<file path="src/rtl/arc4_phase_ctrl.sv">
// -----------------------------------------------------------------------------
// arc4_phase_ctrl
//   Top-level sequencer for the ARC4 decrypter. A single accepted start
//   request runs three sub-blocks in a fixed order: init (S[i]=i), then ksa,
//   then prga. The controller owns the single-port S memory and routes that
//   port to whichever sub-block is in its phase. Each phase has a watchdog.
//   A write attempt by a client that does not own the memory raises a sticky
//   error flag.
//
// Ports
//   clk, rst_n            clock; asynchronous active-low reset
//   en / rdy              start request / controller idle (en honoured only
//                         while rdy=1)
//   phase                 0=idle 1=init 2=ksa 3=prga
//   err                   sticky error (protocol violation or watchdog),
//                         cleared by reset or by an accepted en
//   init_en/ksa_en/prga_en       one-cycle start pulse to each sub-block
//   init_rdy/ksa_rdy/prga_rdy    sub-block idle
//   <client>_addr/_wrdata/_wren  client memory requests
//   s_addr/s_wrdata/s_wren       muxed S-memory port
// -----------------------------------------------------------------------------
module arc4_phase_ctrl #(
  parameter int TIMEOUT_CYCLES = 4095,
  parameter int ADDR_W         = 8,
  parameter int DATA_W         = 8
) (
  input  logic              clk,
  input  logic              rst_n,
  input  logic              en,
  output logic              rdy,
  output logic [1:0]        phase,
  output logic              err,
  output logic              init_en,
  output logic              ksa_en,
  output logic              prga_en,
  input  logic              init_rdy,
  input  logic              ksa_rdy,
  input  logic              prga_rdy,
  input  logic [ADDR_W-1:0] init_addr,
  input  logic [ADDR_W-1:0] ksa_addr,
  input  logic [ADDR_W-1:0] prga_addr,
  input  logic [DATA_W-1:0] init_wrdata,
  input  logic [DATA_W-1:0] ksa_wrdata,
  input  logic [DATA_W-1:0] prga_wrdata,
  input  logic              init_wren,
  input  logic              ksa_wren,
  input  logic              prga_wren,
  output logic [ADDR_W-1:0] s_addr,
  output logic [DATA_W-1:0] s_wrdata,
  output logic              s_wren
);

  typedef enum logic [2:0] {
    S_IDLE,
    S_INIT_START,
    S_INIT_WAIT,
    S_KSA_START,
    S_KSA_WAIT,
    S_PRGA_START,
    S_PRGA_WAIT
  } state_t;

  // Counter only has to reach TIMEOUT_CYCLES-1; keep at least one bit.
  localparam int WD_W = (TIMEOUT_CYCLES < 2) ? 1 : $clog2(TIMEOUT_CYCLES);
  localparam logic [WD_W-1:0] WD_LAST =
    (TIMEOUT_CYCLES < 1) ? '0 : WD_W'(TIMEOUT_CYCLES - 1);

  state_t            r_state;
  state_t            w_next;
  logic              r_seen_low;
  logic [WD_W-1:0]   r_wd_cnt;
  logic              r_err;

  logic              w_in_wait;
  logic              w_cur_rdy;
  logic              w_done;
  logic              w_timeout;
  logic              w_accept;
  logic              w_wait_entry;
  logic              w_own_init;
  logic              w_own_ksa;
  logic              w_own_prga;
  logic              w_proto;

  // Which sub-block the current WAIT state is watching.
  always_comb begin
    w_in_wait = 1'b0;
    w_cur_rdy = 1'b0;
    case (r_state)
      S_INIT_WAIT: begin w_in_wait = 1'b1; w_cur_rdy = init_rdy; end
      S_KSA_WAIT:  begin w_in_wait = 1'b1; w_cur_rdy = ksa_rdy;  end
      S_PRGA_WAIT: begin w_in_wait = 1'b1; w_cur_rdy = prga_rdy; end
      default:     begin w_in_wait = 1'b0; w_cur_rdy = 1'b0;     end
    endcase
  end

  // A sub-block that is still showing rdy=1 right after its en has not
  // started yet; only a rising rdy after a low one means it finished.
  assign w_done    = w_in_wait && w_cur_rdy && r_seen_low;
  // Completion in the same cycle as expiry wins.
  assign w_timeout = (TIMEOUT_CYCLES != 0) && w_in_wait && !w_done &&
                     (r_wd_cnt == WD_LAST);
  assign w_accept  = (r_state == S_IDLE) && en;
  // The en pulse is exactly the START->WAIT transition.
  assign w_wait_entry = init_en | ksa_en | prga_en;

  assign w_proto = (init_wren & ~w_own_init) |
                   (ksa_wren  & ~w_own_ksa)  |
                   (prga_wren & ~w_own_prga);

  // State register
  always_ff @(posedge clk or negedge rst_n) begin
    if (!rst_n) begin
      r_state <= S_IDLE;
    end else begin
      r_state <= w_next;
    end
  end

  // Next-state logic
  always_comb begin
    w_next = r_state;
    case (r_state)
      S_IDLE:       if (en) w_next = S_INIT_START;
      S_INIT_START: if (init_rdy) w_next = S_INIT_WAIT;
      S_INIT_WAIT: begin
        if (w_done)         w_next = S_KSA_START;
        else if (w_timeout) w_next = S_IDLE;
      end
      S_KSA_START:  if (ksa_rdy) w_next = S_KSA_WAIT;
      S_KSA_WAIT: begin
        if (w_done)         w_next = S_PRGA_START;
        else if (w_timeout) w_next = S_IDLE;
      end
      S_PRGA_START: if (prga_rdy) w_next = S_PRGA_WAIT;
      S_PRGA_WAIT: begin
        if (w_done || w_timeout) w_next = S_IDLE;
      end
      default:      w_next = S_IDLE;
    endcase
  end

  // Outputs and memory mux, all decoded from the current state
  always_comb begin
    rdy        = 1'b0;
    phase      = 2'd0;
    init_en    = 1'b0;
    ksa_en     = 1'b0;
    prga_en    = 1'b0;
    s_addr     = '0;
    s_wrdata   = '0;
    s_wren     = 1'b0;
    w_own_init = 1'b0;
    w_own_ksa  = 1'b0;
    w_own_prga = 1'b0;
    case (r_state)
      S_IDLE: rdy = 1'b1;
      S_INIT_START, S_INIT_WAIT: begin
        phase      = 2'd1;
        w_own_init = 1'b1;
        init_en    = (r_state == S_INIT_START) && init_rdy;
        s_addr     = init_addr;
        s_wrdata   = init_wrdata;
        s_wren     = init_wren;
      end
      S_KSA_START, S_KSA_WAIT: begin
        phase      = 2'd2;
        w_own_ksa  = 1'b1;
        ksa_en     = (r_state == S_KSA_START) && ksa_rdy;
        s_addr     = ksa_addr;
        s_wrdata   = ksa_wrdata;
        s_wren     = ksa_wren;
      end
      S_PRGA_START, S_PRGA_WAIT: begin
        phase      = 2'd3;
        w_own_prga = 1'b1;
        prga_en    = (r_state == S_PRGA_START) && prga_rdy;
        s_addr     = prga_addr;
        s_wrdata   = prga_wrdata;
        s_wren     = prga_wren;
      end
      default: rdy = 1'b0;
    endcase
  end

  // Completion tracking, watchdog and sticky error
  always_ff @(posedge clk or negedge rst_n) begin
    if (!rst_n) begin
      r_seen_low <= 1'b0;
      r_wd_cnt   <= '0;
      r_err      <= 1'b0;
    end else begin
      if (w_wait_entry) begin
        r_seen_low <= 1'b0;
        r_wd_cnt   <= '0;
      end else if (w_in_wait) begin
        r_seen_low <= r_seen_low | ~w_cur_rdy;
        r_wd_cnt   <= r_wd_cnt + WD_W'(1);
      end
      // A violation in the accepting cycle itself still registers.
      r_err <= (w_accept ? 1'b0 : r_err) | w_proto | w_timeout;
    end
  end

  assign err = r_err;

endmodule

</file>
<file path="config.mk">
export PLATFORM = asap7
export DESIGN_NAME = arc4_phase_ctrl
export DESIGN_NICKNAME = d
export VERILOG_FILES = /design/src/rtl/arc4_phase_ctrl.sv
export SDC_FILE = /design/constraint.sdc
export NUM_CORES = 1
export LEC_CHECK = 0
export ABC_AREA = 0
export BUFFER_PORTS_ARGS = -buffer_cell BUFx4_ASAP7_75t_R
export CORE_MARGIN = 1.5
export CORE_UTILIZATION = 40
export CORNER = TC
export CTS_CLUSTER_DIAMETER = 40
export DETAILED_ROUTE_END_ITERATION = 8
export GPL_TIMING_DRIVEN = 0
export PLACE_DENSITY = 0.7
export SLEW_MARGIN = 20
export SYNTH_ARGS = -nofsm -noshare
export SYNTH_HDL_FRONTEND = slang
export SYNTH_SLANG_ARGS = --single-unit
</file>
<file path="constraint.sdc">
# times in ps, capacitances in fF
create_clock -name clk -period 600 [get_ports clk]
set_input_delay 60 -clock clk [delete_from_list [all_inputs] [get_ports clk]]
set_output_delay 60 -clock clk [all_outputs]
set_load 1 [all_outputs]
</file>
==> impl_results.md, run 1 <==
- Status: completed
- Final setup fails: 0
- Max cap viols: 0
- Detailed-routing wirelength on M2: approximately 220 um
- Net switching power: approximately 110 uW
- Post-DR vias/cell: ~6.3
- CP startpoint kind: flip-flop
- WL final: between 600 and 700 um
- Core box area: ~52 um^2
- Post-synth top area share: 0.295
- CP required: 540 ps
- Final Net Count: 334
- Clk root buf: BUFx2
- Internal power: around 170 uW
- # Post-CTS Setup Buffers: 0
- DP HPWL: approximately 530 um
- Fin crit share: 0.630
- Sequential power share: 0.153
- Clock Tree Buf Depth: 2
- Drt pass-1 iters: 4
- Clock share of power: 0.058
- Slew Viols, Final: 0
- CTS tree: done
- Area of the multi-input gates: ~14 um^2
- Sink Count: 17
- PD cells: 8880 nW/um^2
- Input/output buffers: 80
- Combinational Power Share: 0.788
- GRT overflow: 0
- Die Span Y: roughly 10 um
- Placed cell count: between 300 and 400
- Total GRT Usage: 0.0717
- Ys Warns: 1
- Number of global-route vias before repair: 1963
- Total CTS buffers: 3
- Syn avg cell area: 0.124 um^2
- Initial core utilization: 0.423
- Pwr Total: 288 uW
- Routed WL per cell: around 1.9 um
- Vias: ~2.1k
- Synth unique cells: 28
- RSZ-0062 raised after global routing: no
- Highest routed layer: M5
- Setup TNS: 0 ps
- Ys flop type: DFFASRHQNx1
- Cells after Synth: around 180
- Worst Tran Pin Value: between 70 and 80 ps
- Largest net degree at the start of global routing: 18
- Fin crit period: approximately 380 ps
- Fmax: about 2600 MHz
- Hold-fix buffers, CTS: 0
- Post-synthesis sequential area ratio: 0.295
- M3 wire length: 265 um
- Top post-synthesis cells by count: AND2x2, AO21x1, AO22x1, DFFASRHQNx1, AND3x1
- HP Class: in2async
- Die Width: 10.4 um
- Die area: ~110 um^2
- Setup CP Type: reg2out
- Final worst slack: 222 ps
- # IOs: 81
- Fin cells: ~330
- Synthesized area: 21.8 um^2
- Share of cells above drive strength 1: 0.504
- Async set or reset register ratio after synthesis: 1.00
- Worst-path clk slew: around 28 ps
- Number of cell rows: 26
- Worst clock skew: 3.92 ps
- Register area: 6.44 um^2
- First-pass GRT wire length: roughly 990 um
- Post-placement setup slack: 275 ps
- ANT nets after route: 0
- Synth Register Bits: 17
- Routed M4 length: around 50 um
- FILL cells: 321
- Count leader, synth: AND2x2
- # DRC: 0
- Worst vdd ir: about 1.7 mV
- Yosys top cell by area: DFFASRHQNx1
- Initial drt markers: 33
- Max H-tree Level: 1
- N_diodes: 0
- CTS resizes: 0
- Skew-Pair Late Insertion Delay: 45 ps
- P&R area growth vs syn: 48.9%
- Lkg Pwr: roughly 0.026 uW
- Gpl congestion: about 0.54
- Slew margin rel.: 0.765
- Crit end category: output port
- Crit path max fanout: 10
- Final Hold Vio Count: 0
- Synth area leaders: DFFASRHQNx1, AND2x2, AO22x1
- Switching Fraction: 0.398
- Worst Path Arrival: between 300 and 400 ps
[cells by family after synthesis]
kind of cell | Yosys count | share of synthesized area
adder cells (fa/ha/maj) | 1 | 0.00601
AO/OA/AOI/OAI | 54 | 0.279
buffers and inverters | 23 | 0.0628
AND/OR/NAND/NOR | 73 | 0.303
other | 1 | 0.00200
XOR/XNOR | 7 | 0.0514
flip-flops | 17 | 0.295
[worst max-delay path: stages, from the launching register on]
cell,delay (ps)
DFFASRHQNx1,75
BUFx2,41
NAND2x1,33
OAI21x1,28
BUFx2,38
AO22x1,30
BUFx4,27
[metrics by stage]
step / instance area [um^2] / util / hold WS, ps
floorplan: 22.5 / - / 38.8
global placement: 32.2 / 0.625 / 68.1
detailed placement: 32.2 / 0.625 / 68.1
CTS: 32.5 / 0.630 / 14.2
global route: 32.5 / 0.630 / 12.3
finish: 32.5 / 0.630 / 13.8
[area by class of cell]
type	instances	area share
buffer	12	0.0274
inverter	11	0.0148
clock buffer	4	0.00897
timing repair buffer	80	0.251
multi-input combinational	135	0.430
tie	17	0.0229
tap	52	0.0467
sequential	17	0.198
[power by group through the flow]
stage | clock network (uW) | logic, uW | registers, uW
floorplan | 0 | 147 | 44.3
global placement | 0 | 229 | 45.1
detailed placement | 0 | 229 | 45.3
CTS | 17.0 | 229 | 44.3
global route | 18.5 | 239 | 44.9
finish | 16.9 | 227 | 44.2
[sequential cells by signal, indices dropped and copies added, names as in the netlist]
name	count
r_state	3
r_seen_low	1
err	1
r_wd_cnt	12
[routing by layer]
layer | track usage | vias to the layer above
M2 | 0.142 | 1044
M7 | 0 | -
M1 | - | 811
M6 | 0 | 0
M5 | 0.0581 | 0
M4 | 0.0226 | 77
M3 | 0.130 | 144
[cell usage in the layout (no fill, tap or decap)]
cell type    count
OR3x1            7
XOR2x2           5
NAND2x1          8
AO32x1           2
INVx1           11
XNOR2x2          2
TIEHIx1         17
AND4x1           2
AO221x1          2
AOI22x1          1
BUFx3            1
OA21x2           1
DFFASRHQNx1     17
NOR2x1           2
AOI21x1          2
OR4x1            3
OR2x2            5
AND2x2          27
NAND3x1          1
AND3x1          15
AO22x1          17
MAJx2            1
BUFx2           15
OA211x2          1
OAI21x1          5
BUFx4           80
AO31x2           1
AO21x1          22
OR5x1            3
[final timing paths]
path                       slack [ps]  cells past startpoint                    start                       to
max                               222                      6   r_state[1]$_DFFE_PN0P_                s_addr[3]
min                                14                      1                    rst_n  r_wd_cnt[0]$_DFFE_PN0P_
max reg2reg                       288                      7   r_state[2]$_DFFE_PN0P_  r_wd_cnt[4]$_DFFE_PN0P_
min reg2reg                        72                      2  r_wd_cnt[5]$_DFFE_PN0P_  r_wd_cnt[5]$_DFFE_PN0P_
max in group asynchronous         569                      1                    rst_n   r_state[0]$_DFFE_PN0P_
min in group clk                   53                      4                prga_wren            err$_DFF_PN0_
(Power assumes the default switching activity.)
==> inputs of run 2 (changes only) <==
==> constraint.sdc (replaced) <==
# times in ps, capacitances in fF
create_clock -name clk -period 391 [get_ports clk]
set_input_delay 39.1 -clock clk [delete_from_list [all_inputs] [get_ports clk]]
set_output_delay 39.1 -clock clk [all_outputs]
set_load 1 [all_outputs]
==> run 2 against run 1 <==
Against the previous run:
- combinational power increased by 54%
- count of clock-buffer cells in the layout unchanged
- setup slack worse by 190 ps
- critical path type unchanged
- largest cell class unchanged
==> impl_results.md, run 2 (synthesized netlist as in run 1, its figures left out) <==
- Status: completed
- Initial drt markers: 32
- Total CTS buffers: 3
- Fin crit period: 357 ps
- Crit end category: output port
- Worst Path Arrival: about 320 ps
- Initial core utilization: 0.423
- R2r setup slk: 80 ps
- Die area: around 110 um^2
- RSZ-0062 raised after global routing: no
- Post-placement setup slack: 81.0 ps
- Max H-tree Level: 1
- Vias: between 2k and 2.5k
- Sink Count: 17
- CTS resizes: 0
- PD cells: 13600 nW/um^2
- HP Class: in2async
- Final Net Count: roughly 340
- Post-DR vias/cell: between 6 and 7
- # IOs: slightly above 80
- Slew Viols, Final: 0
- Fmax: approximately 2800 MHz
- Worst clock skew: ~4.0 ps
- Final setup fails: 0
- Crit path max fanout: 10
- Max cap viols: 0
- Lkg Pwr: ~0.026 uW
- Largest net degree at the start of global routing: 18
- Skew-Pair Late Insertion Delay: approximately 45 ps
- GRT overflow: 0
- FILL cells: around 320
- Final worst slack: approximately 34 ps
- Slew margin rel.: 0.765
- Share of cells above drive strength 1: 0.505
- # Post-CTS Setup Buffers: 0
- Gpl congestion: 0.542
- CTS tree: done
- Fin crit share: 0.913
- Most common cell after layout, fill and taps aside: BUFx4
- # DRC: 0
- CP startpoint kind: flip-flop
- Clk root buf: BUFx2
- Number of cell rows: 26
- Routed WL per cell: 1.91 um
- ANT nets after route: 0
- DP HPWL: ~530 um
- Die Span Y: 10.4 um
- Total GRT Usage: 0.0717
- Final Util: 0.632
- WL final: about 630 um
- P&R area growth vs syn: 49.2%
- CP required: 352 ps
- Setup TNS: 0 ps
- Most flops, register: r_wd_cnt
- First-pass GRT wire length: 986 um
- Clock Tree Buf Depth: 2
- Worst Tran Pin Value: ~75 ps
- Worst vdd ir: about 2.6 mV
- Worst-path clk slew: 27 ps
- Input/output buffers: 80
- Setup CP Type: reg2out
- Core box area: 51.6 um^2
- Max FFs per register: 12
- N_diodes: 0
- Die Width: between 10 and 15 um
- Drt pass-1 iters: 4
- Most frequent cells in the layout: BUFx4, AND2x2, AO21x1
- Top flop regs: r_wd_cnt x12, r_state x3
- Number of global-route vias before repair: 1968
- Hold WS: about 8.7 ps
- Final Hold Vio Count: 0
## run 2: path summary, 6_finish.rpt
check,from,end,cells past startpoint
max,r_state[1]$_DFFE_PN0P_,s_addr[3],6
min,rst_n,r_wd_cnt[0]$_DFFE_PN0P_,2
max reg2reg,r_state[2]$_DFFE_PN0P_,r_wd_cnt[4]$_DFFE_PN0P_,7
min reg2reg,r_wd_cnt[5]$_DFFE_PN0P_,r_wd_cnt[5]$_DFFE_PN0P_,2
max in group asynchronous,rst_n,r_state[0]$_DFFE_PN0P_,2
min in group clk,prga_wren,err$_DFF_PN0_,4
## run 2: routing by layer
metal | up-vias | routed length (um) | share of wire | global-route usage
M7 | - | 0 | 0 | 0
M6 | 0 | 0 | 0 | 0
M5 | 0 | 93 | 0.15 | 0.0588
M4 | 77 | 51 | 0.081 | 0.0222
M3 | 147 | 263 | 0.42 | 0.130
M2 | 1042 | 220 | 0.35 | 0.143
M1 | 813 | - | - | -
## run 2: metrics by stage
stage | instances | cell area [um^2] | power [uW]
floorplan | 192 | 22.5 | 294
global placement | 324 | 32.2 | 421
detailed placement | 324 | 32.2 | 421
CTS | 329 | 32.6 | 446
global route | 329 | 32.6 | 464
finish | 329 | 32.6 | 443
## run 2: final cells by class
class | instances | area (um^2) | share of cell area
multi-input combinational | 135 | 14.0 | 0.429
buffer | 12 | 0.889 | 0.0273
timing repair buffer | 81 | 8.24 | 0.253
tie | 17 | 0.744 | 0.0228
clock buffer | 4 | 0.292 | 0.00895
tap | 52 | 1.52 | 0.0466
inverter | 11 | 0.481 | 0.0148
sequential | 17 | 6.44 | 0.198
## run 2: worst max-delay path: stages (launching register included)
cell	delay [ps]
DFFASRHQNx1	75
BUFx2	41
NAND2x1	33
OAI21x1	28
BUFx2	38
AO22x1	30
BUFx4	27
## run 2: repair_timing
item / in CTS / in global routing
hold endpoints to repair: 17 / 0
endpoints found under the setup margin: 0 / 0
hold buffers: 1 / 0
## run 2: report_power, final
part           total, uW  leakage [uW]  switching, uW  internal, uW
clock network       25.8      0.000273           15.4          10.4
registers           67.9       0.00266           10.6          57.3
logic                349        0.0234            150           199
total                443        0.0264            176           266
==> inputs of run 3 (changes only) <==
--- a/config.mk
+++ b/config.mk
@@ -14,6 +14,7 @@
 export DETAILED_ROUTE_END_ITERATION = 8
 export GPL_TIMING_DRIVEN = 0
 export PLACE_DENSITY = 0.7
+export REMOVE_ABC_BUFFERS = 1
 export SLEW_MARGIN = 20
 export SYNTH_ARGS = -nofsm -noshare
 export SYNTH_HDL_FRONTEND = slang
==> run 3 against run 2 <==
Against the previous run:
- fmax fell by 1.7%
- critical path depth fell by 2
- global-route usage fell by 0.57 points
- cell count fell by 2.7%
- count of clock-buffer cells in the layout did not move
- non-clock buffer count fell by 9
- core utilization fell by 0.68 points
- sequential share of layout area rose by 0.21 points
- highest routed layer unchanged
- clock power rose by 36%
- power fell by 0.28%
- register-to-register slack got worse by 47 ps
==> impl_results.md, run 3 (synthesized netlist as in run 1, its figures left out) <==
- Status: completed
- N_diodes: 0
- Slew margin rel.: 0.584
- Clk root buf: BUFx2
- Skew-Pair Late Insertion Delay: between 40 and 50 ps
- Top flop regs: r_wd_cnt x12, r_state x3
- Number of global-route vias before repair: between 1.5k and 2k
- Slew Viols, Final: 0
- Max cap viols: 0
- Die Span Y: 10.4 um
- Number of cell rows: 26
- Final Hold Vio Count: 0
- RSZ-0062 raised after global routing: no
- Net switching power: around 170 uW
- Input/output buffers: 80
- Area of the multi-input gates: roughly 14 um^2
- Fmax: 2750 MHz
- Die area: roughly 110 um^2
- Setup TNS: 0 ps
- Most common cell after layout, fill and taps aside: BUFx4
- Worst clock skew: ~4.3 ps
- Combinational Power Share: 0.742
- CP Buf/Inv Count: 1
- Post-placement setup slack: -81.0 ps
- CP required: 352 ps
- Core box area: roughly 52 um^2
- Max H-tree Level: 1
- Worst-path clk slew: 32 ps
- Family with the most delay on the worst path: flip-flops
- Worst Tran Pin Value: around 130 ps
- Fin crit share: 0.929
- Crit path max fanout: 17
- P&R area growth vs syn: 47.6%
- # DRC: 0
- Final setup fails: 0
- Vias: roughly 2.0k
- Total CTS buffers: 3
- HP Class: in2async
- Final Net Count: 326
- Sequential power share: 0.178
- Share of cells above drive strength 1: 0.493
- CP Cell Sequence: NAND2x1 -> OAI21x1 -> AO22x1 -> BUFx4
- Worst vdd ir: around 3.2 mV
- Largest net degree at the start of global routing: 29
- Routed WL per cell: between 1.5 and 2 um
- Internal power: 268 uW
- Max FFs per register: 12
- CTS tree: done
- Initial core utilization: 0.423
- Final Util: 0.625
- Total GRT Usage: 0.0660
- Worst Path Arrival: ~320 ps
- Clock Tree Buf Depth: 2
- Setup CP Type: reg2out
- CP startpoint kind: flip-flop
- Die Width: approximately 10 um
- Final worst slack: between 20 and 30 ps
- GRT overflow: 0
- Crit-path max cell delay: approximately 120 ps
- Most frequent cells in the layout: BUFx4, AND2x2, AO21x1
- WL final: ~590 um
- First-pass GRT wire length: just over 900 um
- Post-DR vias/cell: between 6 and 7
- Crit end category: output port
- Slowest-stage cell, CP: DFFASRHQNx1
- ANT nets after route: 0
- # IOs: 81
- Gpl congestion: just over 0.5
- Lkg Pwr: 0.0262 uW
- Most flops, register: r_wd_cnt
- Clock share of power: 0.080
- Sink Count: 17
- DP HPWL: ~460 um
- Initial drt markers: 100
- Fin crit period: about 360 ps
- Register area: ~6.4 um^2
- Drt pass-1 iters: 4
- PD cells: roughly 14000 nW/um^2
- FILL cells: approximately 300
- Switching Fraction: 0.394
## run 3: cell count changes in the layout (fill, tap and decap cells not counted), sizes merged
cell	change
BUF	-9
## run 3: path summary, 6_finish.rpt
| path | startpoint | to | slack (ps) | cells after the start |
|---|---|---|---|---|
| setup / recovery | r_state[2]$_DFFE_PN0P_ | s_wrdata[7] | 28 | 4 |
| min in group clk | prga_wren | err$_DFF_PN0_ | 33 | 4 |
| setup reg to reg | r_state[2]$_DFFE_PN0P_ | r_wd_cnt[11]$_DFFE_PN0P_ | 33 | 6 |
| max in group asynchronous | rst_n | r_state[1]$_DFFE_PN0P_ | 365 | 2 |
| hold reg to reg | r_wd_cnt[5]$_DFFE_PN0P_ | r_wd_cnt[5]$_DFFE_PN0P_ | 73 | 2 |
| hold / removal | rst_n | r_wd_cnt[10]$_DFFE_PN0P_ | 7 | 2 |
## run 3: layout make-up
cell class                      instances  area share
Clock buffer                            4      0.0131
Inverter                               11      0.0158
Multi-Input combinational cell        135       0.433
Sequential cell                        17       0.200
Tap cell                               52      0.0471
Tie cell                               17      0.0231
Timing Repair Buffer                   84       0.267
## run 3: through the flow
| stage | cells | hold WS [ps] | power (uW) | instance area [um^2] |
|---|---|---|---|---|
| floorplan | 180 | 17.9 | 275 | 21.6 |
| global placement | 312 | 47.1 | 400 | 31.3 |
| detailed placement | 312 | 47.4 | 400 | 31.3 |
| CTS | 318 | 7.22 | 439 | 32.0 |
| global route | 320 | 7.41 | 463 | 32.2 |
| finish | 320 | 6.85 | 442 | 32.2 |
## run 3: power by group through the flow
stage / registers [uW] / logic, uW / clock network, uW
floorplan: 82.7 / 193 / 0
global placement: 87.5 / 313 / 0
detailed placement: 87.7 / 313 / 0
CTS: 82.1 / 321 / 35.6
global route: 80.6 / 345 / 36.9
finish: 78.8 / 328 / 35.1
## run 3: what timing repair did
action,CTS,global route
setup buffers,1,2
setup endpoints to repair,35,23
hold buffers,1,0
gates resized for setup,1,1
endpoints found under the hold margin,17,0
## run 3: per-layer routing
| layer | part of all wire | GRT usage | wire (um) | vias up |
|---|---|---|---|---|
| M7 | 0 | 0 | 0 | - |
| M6 | 0 | 0 | 0 | 0 |
| M5 | 0.046 | 0.0229 | 27 | 0 |
| M4 | 0.13 | 0.0277 | 77 | 24 |
| M3 | 0.38 | 0.103 | 221 | 147 |
| M2 | 0.44 | 0.171 | 259 | 1045 |
| M1 | - | - | - | 795 |
